$ cat src/rtl/serial_adder_if.sv
// Request/result bundle for serial_adder: operands and start in, status and result out.
// The ovf member exists only when SERIAL_ADDER_OVF_EN is defined.
interface serial_adder_if #(
    parameter int unsigned WIDTH = 8
);
    logic             start;
    logic             sub;
    logic [WIDTH-1:0] a;
    logic [WIDTH-1:0] b;
    logic             cin;
    logic             busy;
    logic             done;
    logic [WIDTH-1:0] sum;
    logic             cout;
`ifdef SERIAL_ADDER_OVF_EN
    logic             ovf;

    modport master (
        output start, sub, a, b, cin,
        input  busy, done, sum, cout, ovf
    );

    modport slave (
        input  start, sub, a, b, cin,
        output busy, done, sum, cout, ovf
    );
`else
    modport master (
        output start, sub, a, b, cin,
        input  busy, done, sum, cout
    );

    modport slave (
        input  start, sub, a, b, cin,
        output busy, done, sum, cout
    );
`endif
endinterface

$ cat src/rtl/serial_adder.sv
// Bit-serial WIDTH-bit adder/subtractor using one full-adder cell, LSB first.
// Optional signed-overflow output enabled by defining SERIAL_ADDER_OVF_EN.
module serial_adder #(
    parameter int unsigned WIDTH = 8
) (
    input  logic          clk,
    input  logic          rst,
    serial_adder_if.slave bus
);
    localparam int unsigned CNT_W = (WIDTH > 2) ? $clog2(WIDTH) : 1;
    localparam logic [CNT_W-1:0] CNT_LAST = CNT_W'(WIDTH - 1);

    typedef enum logic [1:0] {
        S_IDLE  = 2'd0,
        S_SHIFT = 2'd1,
        S_DONE  = 2'd2
    } state_e;

    state_e           state_q, state_d;
    logic [WIDTH-1:0] a_sr_q, a_sr_d;
    logic [WIDTH-1:0] b_sr_q, b_sr_d;
    logic [WIDTH-1:0] sum_q, sum_d;
    logic [CNT_W-1:0] cnt_q, cnt_d;
    logic             carry_q, carry_d;
    logic             busy_q, busy_d;
    logic             done_q, done_d;
    logic             cout_q, cout_d;
`ifdef SERIAL_ADDER_OVF_EN
    logic             cmsb_q, cmsb_d;
    logic             ovf_q, ovf_d;
`endif

    logic fa_sum_c;
    logic fa_carry_c;

    // The single full-adder cell shared by every bit position
    assign fa_sum_c   = a_sr_q[0] ^ b_sr_q[0] ^ carry_q;
    assign fa_carry_c = (a_sr_q[0] & b_sr_q[0]) | (carry_q & (a_sr_q[0] ^ b_sr_q[0]));

    always_comb begin
        state_d = state_q;
        a_sr_d  = a_sr_q;
        b_sr_d  = b_sr_q;
        sum_d   = sum_q;
        cnt_d   = cnt_q;
        carry_d = carry_q;
        busy_d  = busy_q;
        done_d  = 1'b0;
        cout_d  = cout_q;
`ifdef SERIAL_ADDER_OVF_EN
        cmsb_d  = cmsb_q;
        ovf_d   = ovf_q;
`endif

        unique case (state_q)
            S_IDLE: begin
                // Subtract is a + ~b + 1, so cin is replaced by the +1
                if (bus.start) begin
                    a_sr_d  = bus.a;
                    b_sr_d  = bus.sub ? ~bus.b : bus.b;
                    carry_d = bus.sub ? 1'b1 : bus.cin;
                    cnt_d   = '0;
                    sum_d   = '0;
                    busy_d  = 1'b1;
                    state_d = S_SHIFT;
                end
            end

            S_SHIFT: begin
                sum_d   = {fa_sum_c, sum_q[WIDTH-1:1]};
                a_sr_d  = a_sr_q >> 1;
                b_sr_d  = b_sr_q >> 1;
                carry_d = fa_carry_c;
                cnt_d   = cnt_q + CNT_W'(1);
                if (cnt_q == CNT_LAST) begin
                    busy_d  = 1'b0;
                    state_d = S_DONE;
`ifdef SERIAL_ADDER_OVF_EN
                    // carry_q here is the carry into the MSB position
                    cmsb_d  = carry_q;
`endif
                end
            end

            S_DONE: begin
                done_d  = 1'b1;
                cout_d  = carry_q;
`ifdef SERIAL_ADDER_OVF_EN
                ovf_d   = cmsb_q ^ carry_q;
`endif
                state_d = S_IDLE;
            end

            default: begin
                state_d = S_IDLE;
            end
        endcase
    end

    always_ff @(posedge clk) begin
        if (rst) begin
            state_q <= S_IDLE;
            a_sr_q  <= '0;
            b_sr_q  <= '0;
            sum_q   <= '0;
            cnt_q   <= '0;
            carry_q <= 1'b0;
            busy_q  <= 1'b0;
            done_q  <= 1'b0;
            cout_q  <= 1'b0;
`ifdef SERIAL_ADDER_OVF_EN
            cmsb_q  <= 1'b0;
            ovf_q   <= 1'b0;
`endif
        end else begin
            state_q <= state_d;
            a_sr_q  <= a_sr_d;
            b_sr_q  <= b_sr_d;
            sum_q   <= sum_d;
            cnt_q   <= cnt_d;
            carry_q <= carry_d;
            busy_q  <= busy_d;
            done_q  <= done_d;
            cout_q  <= cout_d;
`ifdef SERIAL_ADDER_OVF_EN
            cmsb_q  <= cmsb_d;
            ovf_q   <= ovf_d;
`endif
        end
    end

    assign bus.busy = busy_q;
    assign bus.done = done_q;
    assign bus.sum  = sum_q;
    assign bus.cout = cout_q;
`ifdef SERIAL_ADDER_OVF_EN
    assign bus.ovf  = ovf_q;
`endif

endmodule

$ cat src/flat_wrapper.sv
// flat-port wrapper written by rule: the top's interface ports become plain ports
module serial_adder_flat 
#(
    parameter int unsigned WIDTH = 8
)
  (clk, rst, bus_start, bus_sub, bus_a, bus_b, bus_cin, bus_busy, bus_done, bus_sum, bus_cout);
  serial_adder_if #(.WIDTH(WIDTH)) bus_i ();
  input  logic clk;
  input  logic rst;
  input wire logic [$bits(bus_i.start)-1:0] bus_start;
  input wire logic [$bits(bus_i.sub)-1:0] bus_sub;
  input wire logic [$bits(bus_i.a)-1:0] bus_a;
  input wire logic [$bits(bus_i.b)-1:0] bus_b;
  input wire logic [$bits(bus_i.cin)-1:0] bus_cin;
  output wire logic [$bits(bus_i.busy)-1:0] bus_busy;
  output wire logic [$bits(bus_i.done)-1:0] bus_done;
  output wire logic [$bits(bus_i.sum)-1:0] bus_sum;
  output wire logic [$bits(bus_i.cout)-1:0] bus_cout;
  assign bus_i.start = bus_start;
  assign bus_i.sub = bus_sub;
  assign bus_i.a = bus_a;
  assign bus_i.b = bus_b;
  assign bus_i.cin = bus_cin;
  assign bus_busy = bus_i.busy;
  assign bus_done = bus_i.done;
  assign bus_sum = bus_i.sum;
  assign bus_cout = bus_i.cout;
  serial_adder #(.WIDTH(WIDTH)) u_core (.clk(clk), .rst(rst), .bus(bus_i));
endmodule
$ cat config.mk
export PLATFORM = ihp-sg13g2
export DESIGN_NAME = serial_adder_flat
export DESIGN_NICKNAME = d
export VERILOG_FILES = /design/src/rtl/serial_adder_if.sv /design/src/rtl/serial_adder.sv /design/src/flat_wrapper.sv
export SDC_FILE = /design/constraint.sdc
export NUM_CORES = 1
export LEC_CHECK = 0
export BUFFER_PORTS_ARGS = -buffer_cell sg13g2_buf_4
export CAP_MARGIN = 20
export CORE_MARGIN = 24
export CORE_UTILIZATION = 55
export DETAILED_ROUTE_END_ITERATION = 10
export GPL_ROUTABILITY_DRIVEN = 0
export PLACE_DENSITY = 0.8
export SKIP_CTS_REPAIR_TIMING = 1
export SLEW_MARGIN = 5
export SYNTH_ARGS = -nofsm -noshare
export SYNTH_HDL_FRONTEND = slang
export SYNTH_SLANG_ARGS = --single-unit
$ cat constraint.sdc
create_clock -name clk -period 1.8 [get_ports clk]
set_input_delay 0.27 -clock clk [delete_from_list [all_inputs] [get_ports clk]]
set_output_delay 0.27 -clock clk [all_outputs]
set_load 0.01 [all_outputs]
==> results.json, run 1 <==
{
  "multi_input_area_mm2": 0.00115,
  "grt_use_total_pct": 4.95,
  "path_clk_slew_ps": 40,
  "cts_buffers": 9,
  "die_y_um": 122,
  "synth_area_mm2": 0.00305,
  "worst-setup-path-type": "flip-flop to flip-flop",
  "start_kind": "flip-flop",
  "diodes": 0,
  "route.vias.total": 1232,
  "dpl_cell_area_mm2": 0.00364,
  "powerDensity_mw_per_mm2": 410,
  "cts_root_buffer": "buf_4",
  "seqCellArea_mm2": 0.00162,
  "core_mm2": 0.00534,
  "maxCapViolations": 0,
  "portBuffers": 31,
  "start_util_pct": 57.0,
  "status": "complete, no violations",
  "h-tree-depth": 3,
  "maxSlewHeadroom_pct": 89.9,
  "drc_errors": 0,
  "tightest_slew_ps": 254,
  "synth.avg_cell_area_um2": 18.9,
  "synth-seq-area-share_pct": 53.0,
  "first_pass_iters": 4,
  "worst-path-max-fanout": 7,
  "cts_buffer_depth": 2,
  "fillCellCount": 268,
  "ir_drop_v": 0.00295,
  "die_x_um": 122,
  "fp.dieArea_mm2": 0.0150,
  "finalHoldViolCount": 0,
  "synth_seq_cells": 33,
  "rsz0062_at_grt": "false",
  "min_period_ps": 1240,
  "crit_arrival_ps": 1340,
  "grt.overflow.total": 0,
  "grt_max_degree": 9,
  "antenna_found_initial": 0,
  "clk_latency_ps": 220,
  "slew_viol_final": 0,
  "holdWs_ps": 204,
  "grt_pass1_wl_um": 8240,
  "vias_per_cell": 5.11,
  "placementRows": 19,
  "fin_nets": 257,
  "n_tap_cell": 0,
  "skew_ps": 6.67,
  "cts_tree": "built",
  "hold_path_class": "input port to flip-flop",
  "cp.required_ps": 1900,
  "syn_inst": 161,
  "final_common_cell": "buf_4",
  "drv_fanout": 0,
  "period_share_pct": 68.7,
  "ant_nets": 0,
  "final_layout_size_suffix_gt1_share_pct": 18.7,
  "critPathCaptureType": "flip-flop",
  "cts.sinks": 33,
  "dp_hpwl_um": 4040,
  "final_cell_mix": "buf_4, dfrbpq_1, tiehi",
  "finalSetupViolations": 0,
  "wire_per_inst_um": 20.9,
  "fin_setup_tns_ps": 0,
  "timing.fmax_mhz": 809,
  "ios": 32,
  "leakagePower_uw": 0.114,
  "yosys_warnings": 1,
  "wl_um": 5040,
  "synth_cell_type_count": 27,
  "final_area_mm2": 0.00380,
  "syn_to_final_growth_pct": 24.8,
  "drtIter0Drc": 111,
  "grt_pass1_vias": 1303
}
stage by stage:
| step | instances | util (%) | worst slack (ps) | total power, uW |
|---|---|---|---|---|
| after CTS | 241 | 71.2 | 553 | 1580 |
| after global routing | 241 | 71.2 | 438 | 1620 |
| after floorplan | 193 | - | 928 | 1160 |
| after detailed placement | 225 | 68.0 | 568 | 1190 |
| final | 241 | 71.2 | 564 | 1560 |
| after global placement | 225 | 68.0 | 598 | 1190 |
flip-flops by register name, summed over array words and instances, names as in the netlist:
signal and count:
u_core.bus.done 1, u_core.bus.cout 1, u_core.bus.sum 8, u_core.a_sr_q 8, u_core.bus.busy 1, u_core.carry_q 1
u_core.state_q 2, u_core.cnt_q 3, u_core.b_sr_q 8
area by class of cell:
class / count / area share (%)
clock inverter: 7 / 1.00
sequential: 33 / 42.5
tie: 33 / 6.29
timing repair buffer: 42 / 13.9
inverter: 19 / 2.72
multi-input combinational: 98 / 30.1
clock buffer: 9 / 3.43
power breakdown:
group	internal [uW]	total, uW	switching [uW]
Clock	195	376	181
Sequential	1040	1050	16.8
Combinational	67.8	131	63.6
Total	1300	1560	262
cell usage after synthesis:
master / instances / area (um2)
or3_1: 1 / 12.7
a221oi_1: 8 / 116
mux2_1: 8 / 145
xnor2_1: 9 / 131
a21o_1: 15 / 191
nor3_2: 2 / 32.7
dfrbpq_1: 33 / 1620
nor2_2: 1 / 10.9
nor3_1: 2 / 18.1
a21oi_2: 1 / 14.5
nor2_1: 6 / 43.5
and2_1: 7 / 63.5
nand2b_2: 1 / 14.5
nand2b_1: 2 / 18.1
a22oi_1: 11 / 119
buf_1: 2 / 14.5
buf_2: 2 / 18.1
buf_8: 6 / 142
nor2b_1: 4 / 36.3
tiehi: 1 / 7.26
o21ai_1: 6 / 54.4
or2_1: 1 / 9.07
xor2_1: 1 / 14.5
nand3_1: 2 / 18.1
a21oi_1: 6 / 54.4
nand2_1: 4 / 29.0
inv_1: 19 / 103
kinds of logic after synthesis:
| family | synth area share [%] |
|---|---|
| multiplexers | 4.76 |
| AND/OR/NAND/NOR | 10.1 |
| buffers and inverters | 9.11 |
| other | 0.238 |
| XOR/XNOR | 4.76 |
| AO/OA/AOI/OAI | 18.0 |
| flip-flops | 53.0 |
worst paths after layout:
kind,end,slack [ps],cells past startpoint,start
hold reg to reg,u_core.b_sr_q[4]$_SDFFE_PP0P_,310,1,u_core.b_sr_q[4]$_SDFFE_PP0P_
setup reg to reg,u_core.b_sr_q[0]$_SDFFE_PP0P_,560,6,u_core.state_q[0]$_SDFFE_PP0P_
setup / recovery,u_core.b_sr_q[0]$_SDFFE_PP0P_,560,6,u_core.state_q[0]$_SDFFE_PP0P_
hold / removal,u_core.bus.cout$_SDFFE_PP0P_,200,2,rst
worst max-delay path, stage by stage (launching register included):
cell	delay, ps
dfrbpq_1	220
buf_1	150
or2_1	150
a21oi_2	110
buf_1	170
buf_1	180
a21o_1	140
layer usage:
metal   vias to the layer above  global-route usage, %  routed length (um)
Metal5                        -                      0                   0
Metal1                      697                      -                   -
Metal2                      525                   13.6                2860
Metal4                        0                      0                  67
Metal3                       10                   7.03                2110
No activity file was read; power rests on OpenSTA's default activity.
==> inputs of run 2 (changes only) <==
==> constraint.sdc (replaced) <==
create_clock -name clk -period 1.15 [get_ports clk]
set_input_delay 0.1725 -clock clk [delete_from_list [all_inputs] [get_ports clk]]
set_output_delay 0.1725 -clock clk [all_outputs]
set_load 0.01 [all_outputs]
==> run 2 against run 1 <==
  * Cell area up 0.19%
  * Die area unchanged
  * Highest routed layer unchanged
  * Combinational power is 56% higher
  * Via count increased by 5.3%
  * Count of clock-buffer cells in the layout did not move
  * Critical path type unchanged
  * Maximum frequency increased by 20%
  * Critical path depth shrank 1
  * Utilization grew 0.14 points
  * Largest power group unchanged
  * Cell count is 0.41% higher
==> results.json, run 2 (synthesis results as in run 1) <==
{
  "fin_ws_ps": 116,
  "dp_hpwl_um": 4070,
  "p_seq_share_pct": 67.6,
  "crit_buf_inv": 2,
  "ios": 32,
  "first_pass_iters": 4,
  "placementRows": 19,
  "start_util_pct": 57.0,
  "powerDensity_mw_per_mm2": 640,
  "slowest_delay_ps": 230,
  "grt_use_total_pct": 4.93,
  "grt_pass1_wl_um": 8450,
  "drv_fanout": 0,
  "stdcell_count": 242,
  "cts.sinks": 33,
  "cts_buffers": 9,
  "critical_path.top_delay_family": "buffers and inverters",
  "die_x_um": 122,
  "maxSlewHeadroom_pct": 91.1,
  "finalHoldViolCount": 0,
  "final_common_cell": "buf_4",
  "timing.fmax_mhz": 967,
  "rsz0062_at_grt": "false",
  "crit_arrival_ps": 1130,
  "vias_per_cell": 5.36,
  "n_tap_cell": 0,
  "drc_errors": 0,
  "h-tree-depth": 3,
  "netSwitchingFraction_pct": 16.6,
  "clk_latency_ps": 210,
  "wl_um": 5100,
  "period_share_pct": 89.9,
  "worst-setup-path-type": "flip-flop to flip-flop",
  "clock_power_share_pct": 24.0,
  "maxCapViolations": 0,
  "hold_path_class": "input port to flip-flop",
  "ant_nets": 0,
  "drtIter0Drc": 102,
  "fin_nets": 258,
  "worst-path-max-fanout": 8,
  "fin_setup_tns_ps": 0,
  "critPathCaptureType": "flip-flop",
  "antenna_found_initial": 0,
  "start_kind": "flip-flop",
  "leakagePower_uw": 0.117,
  "final_cell_mix": "buf_4, dfrbpq_1, tiehi",
  "grt_pass1_vias": 1319,
  "crit_slowest_cell": "dfrbpq_1",
  "dp_cells": 226,
  "tightest_slew_ps": 223,
  "path_clk_slew_ps": 40,
  "pre_cts_ws_ps": 111,
  "power_frac_comb_pct": 8.4,
  "final_layout_size_suffix_gt1_share_pct": 18.6,
  "min_period_ps": 1030,
  "skew_ps": 4.73,
  "route.vias.total": 1297,
  "grt.overflow.total": 0,
  "status": "complete, no violations",
  "syn_to_final_growth_pct": 25.1,
  "fp.dieArea_mm2": 0.0150,
  "cts_root_buffer": "buf_4",
  "cp.required_ps": 1240,
  "crit_chain": "nand2b_2, buf_1, mux2_1, a22oi_1, inv_1",
  "slew_viol_final": 0,
  "ir_drop_v": 0.00482,
  "die_y_um": 122,
  "finalSetupViolations": 0,
  "core_mm2": 0.00534,
  "grt_max_degree": 9,
  "cts_tree": "built",
  "cts_buffer_depth": 2,
  "diodes": 0,
  "p_switching_uw": 405,
  "wire_per_inst_um": 21.1,
  "portBuffers": 31,
  "p_int_uw": 2030
}
-- run 2: changes by cell type in the layout (fill, tap and decap cells not counted) --
| cell | before | now |
|---|---|---|
| buf_1 | 11 | 12 |
-- run 2: final timing paths --
| path | slack, ps | cells after the start | end | from |
|---|---|---|---|---|
| worst max-delay path | 120 | 5 | u_core.a_sr_q[2]$_SDFFE_PP0P_ | u_core.state_q[1]$_SDFFE_PP0P_ |
| worst min-delay path | 130 | 2 | u_core.bus.done$_SDFF_PP0_ | rst |
| worst max register to register | 120 | 5 | u_core.a_sr_q[2]$_SDFFE_PP0P_ | u_core.state_q[1]$_SDFFE_PP0P_ |
| worst min register to register | 310 | 1 | u_core.b_sr_q[4]$_SDFFE_PP0P_ | u_core.b_sr_q[4]$_SDFFE_PP0P_ |
-- run 2: layer usage --
metal	global-route usage [%]	vias to the layer above	wire length, um
Metal5	0	-	0
Metal4	0	0	104
Metal3	7.38	22	2180
Metal2	13.0	568	2810
Metal1	-	707	-
-- run 2: power groups by stage --
stage,Sequential (uW),Combinational (uW),Clock (uW)
2_1_floorplan,1660,150,0
3_3_place_gp,1670,197,0
3_5_place_dp,1670,203,0
4_1_cts,1650,204,605
5_1_grt,1650,228,658
6_report,1650,205,585
-- run 2: cell type report --
class                   count  area, um2
clock buffers               9        131
clock inverters             7       38.1
fillers                   260       1530
inverters                  19        103
multi-input cells          98       1150
flip-flops and latches     33       1620
tie cells                  33        240
repair buffers             43        537
-- run 2: stage by stage --
step           cell area (um2)  utilization (%)  hold WS, ps  total power, uW
2_1_floorplan             3280                -          291             1810
3_3_place_gp              3640             68.2          298             1860
3_5_place_dp              3640             68.2          302             1870
4_1_cts                   3810             71.3          120             2460
5_1_grt                   3810             71.3          117             2540
6_report                  3810             71.3          126             2440
==> inputs of run 3 (changes only) <==
--- a/config.mk
+++ b/config.mk
@@ -5,13 +5,14 @@
 export SDC_FILE = /design/constraint.sdc
 export NUM_CORES = 1
 export LEC_CHECK = 0
+export ABC_AREA = 1
 export BUFFER_PORTS_ARGS = -buffer_cell sg13g2_buf_4
 export CAP_MARGIN = 20
 export CORE_MARGIN = 24
 export CORE_UTILIZATION = 55
 export DETAILED_ROUTE_END_ITERATION = 10
 export GPL_ROUTABILITY_DRIVEN = 0
-export PLACE_DENSITY = 0.8
+export PLACE_DENSITY = 0.81
 export SKIP_CTS_REPAIR_TIMING = 1
 export SLEW_MARGIN = 5
 export SYNTH_ARGS = -nofsm -noshare
==> run 3 against run 2 <==
  * Clock power about the same
  * Hold slack worse by 12 ps
  * Via count up 8.6%
  * Maximum frequency rose by 5.0%
  * Cell area grew 0.62%
  * Die area fell by 1.3%
  * Non-clock buffer count increased by 5
  * First-iteration DRC count down 18%
  * Critical path type unchanged
  * Critical endpoint is now u_core.a_sr_q[3]$_SDFFE_PP0P_
  * Largest cell class unchanged
  * Largest power group unchanged
==> results.json, run 3 <==
{
  "p_switching_uw": 465,
  "synth_ff_type": "dfrbpq_1",
  "synth_top_area_share_pct": 54.2,
  "final_cell_mix": "buf_4, nand2_1, dfrbpq_1, tiehi, o21ai_1",
  "grt_use_total_pct": 5.48,
  "synth_area_mm2": 0.00298,
  "synth.avg_cell_area_um2": 16.1,
  "period_share_pct": 85.6,
  "power_uw": 2540,
  "placementRows": 18,
  "grt.overflow.total": 0,
  "holdWs_ps": 114,
  "p_int_uw": 2080,
  "clock_power_share_pct": 23.0,
  "die_y_um": 122,
  "reg2reg_depth": 8,
  "hold_path_class": "input port to flip-flop",
  "start_kind": "flip-flop",
  "yosys.area.top_type": "dfrbpq_1",
  "power_frac_comb_pct": 11.0,
  "die_x_um": 122,
  "first_pass_iters": 4,
  "yosys_warnings": 1,
  "crit_slowest_cell": "dfrbpq_1",
  "drc_errors": 0,
  "reg2reg_to": "u_core.a_sr_q[3]$_SDFFE_PP0P_",
  "wire_per_inst_um": 19.7,
  "maxCapViolations": 0,
  "finalSetupViolations": 0,
  "timing.rr.start": "u_core.state_q[0]$_SDFFE_PP0P_",
  "fin_nets": 289,
  "fin_setup_tns_ps": 0,
  "grt_max_degree": 9,
  "h-tree-depth": 3,
  "grt_pass1_vias": 1463,
  "r2r_slack_ps": 170,
  "final_common_cell": "buf_4",
  "p_seq_share_pct": 66.0,
  "path_clk_slew_ps": 40,
  "yosysMostFrequentCell": "nand2_1",
  "drv_fanout": 0,
  "n_tap_cell": 0,
  "final_layout_size_suffix_gt1_share_pct": 19.0,
  "synth_seq_cells": 33,
  "worst-setup-path-type": "flip-flop to flip-flop",
  "status": "complete, no violations",
  "cts_buffer_depth": 2,
  "skew_ps": 4.03,
  "dpl_cell_area_mm2": 0.00364,
  "start_util_pct": 59.7,
  "slew_viol_final": 0,
  "powerDensity_mw_per_mm2": 662,
  "antenna_found_initial": 0,
  "ir_drop_v": 0.00901,
  "ios": 32,
  "timing.fmax_mhz": 1020,
  "cts_buffers": 9,
  "crit_arrival_ps": 1080,
  "cp.required_ps": 1240,
  "synth_common_cells": "nand2_1, dfrbpq_1, o21ai_1",
  "wl_um": 5370,
  "cts_root_buffer": "buf_4",
  "grt_pass1_wl_um": 8780,
  "min_period_ps": 984,
  "final_area_mm2": 0.00384,
  "startpoint": "u_core.state_q[0]$_SDFFE_PP0P_",
  "dp_hpwl_um": 4310,
  "syn_to_final_growth_pct": 28.7,
  "worst-path-max-fanout": 8,
  "synth_cell_type_count": 22,
  "clk_latency_ps": 220,
  "finalHoldViolCount": 0,
  "yosys-top-cells-area": "dfrbpq_1, nand2_1, o21ai_1",
  "synth-seq-area-share_pct": 54.2,
  "critPathCaptureType": "flip-flop",
  "fp.dieArea_mm2": 0.0148,
  "cts_tree": "built",
  "portBuffers": 31,
  "vias_per_cell": 5.16,
  "crit_end": "u_core.a_sr_q[3]$_SDFFE_PP0P_",
  "slowest_delay_ps": 220,
  "netSwitchingFraction_pct": 18.3,
  "diodes": 0,
  "drtIter0Drc": 84,
  "ant_nets": 0,
  "core_mm2": 0.00500,
  "maxSlewHeadroom_pct": 91.7,
  "tightest_slew_ps": 209,
  "syn_inst": 185,
  "cts.sinks": 33,
  "rsz0062_at_grt": "false",
  "route.vias.total": 1409,
  "crit_chain": "inv_2, nor2_2, buf_2, buf_1, buf_2, nand2b_1, o21ai_1, o21ai_1",
  "leakagePower_uw": 0.0965
}
-- run 3: worst min path at each step --
| stage | start | to | slack [ps] | cells after the start |
|---|---|---|---|---|
| after floorplan | u_core.a_sr_q[6]$_SDFFE_PP0P_ | u_core.a_sr_q[6]$_SDFFE_PP0P_ | 270 | 2 |
| after global placement | u_core.a_sr_q[4]$_SDFFE_PP0P_ | u_core.a_sr_q[4]$_SDFFE_PP0P_ | 280 | 2 |
| after detailed placement | u_core.a_sr_q[6]$_SDFFE_PP0P_ | u_core.a_sr_q[6]$_SDFFE_PP0P_ | 280 | 2 |
| after CTS | rst | u_core.state_q[1]$_SDFFE_PP0P_ | 100 | 2 |
| after global routing | rst | u_core.state_q[1]$_SDFFE_PP0P_ | 100 | 2 |
| final | rst | u_core.state_q[1]$_SDFFE_PP0P_ | 110 | 2 |
-- run 3: cells by family (layout without fill, tap and decap cells) --
group | Yosys count | in the layout | synth area share, %
compound gates | 41 | 41 | 13.1
simple gates | 75 | 75 | 20.1
flops | 33 | 33 | 54.2
xor+xnor | 9 | 9 | 4.38
buf+inv | 26 | 82 | 7.97
other cells | 1 | 33 | 0.243
-- run 3: stage by stage --
| stage | worst slack [ps] | utilization (%) | std cells |
|---|---|---|---|
| finish | 166 | 76.8 | 273 |
| global placement | 199 | 72.7 | 253 |
| detailed placement | 69.6 | 72.8 | 254 |
| CTS | 54.0 | 76.2 | 270 |
| floorplan | 364 | - | 217 |
| global route | 36.9 | 76.8 | 273 |
-- run 3: layout make-up --
class	instances	area, um2
clock buffer	9	131
fill	218	1160
timing repair buffer	48	581
sequential	33	1620
clock inverter	7	38.1
inverter	18	107
multi-input combinational	125	1120
tie	33	240
-- run 3: power groups by stage --
stage                     logic, uW  clock network [uW]  registers, uW
after floorplan                 199                   0           1690
after detailed placement        271                   0           1700
after CTS                       273                 602           1680
after global routing            319                 648           1680
after global placement          260                   0           1690
final                           280                 583           1680
-- run 3: layer usage --
metal | vias to the layer above | wire (um) | track usage (%)
Metal5 | - | 0 | 0
Metal1 | 767 | - | -
Metal3 | 36 | 2260 | 8.38
Metal4 | 0 | 181 | 0.162
Metal2 | 606 | 2930 | 14.1
-- run 3: worst max-delay path: cells and delay by family, from the launching register on --
kind            cells  cell delay [ps]
flops               1              220
simple gates        2              150
compound gates      2              130
buf+inv             4              360
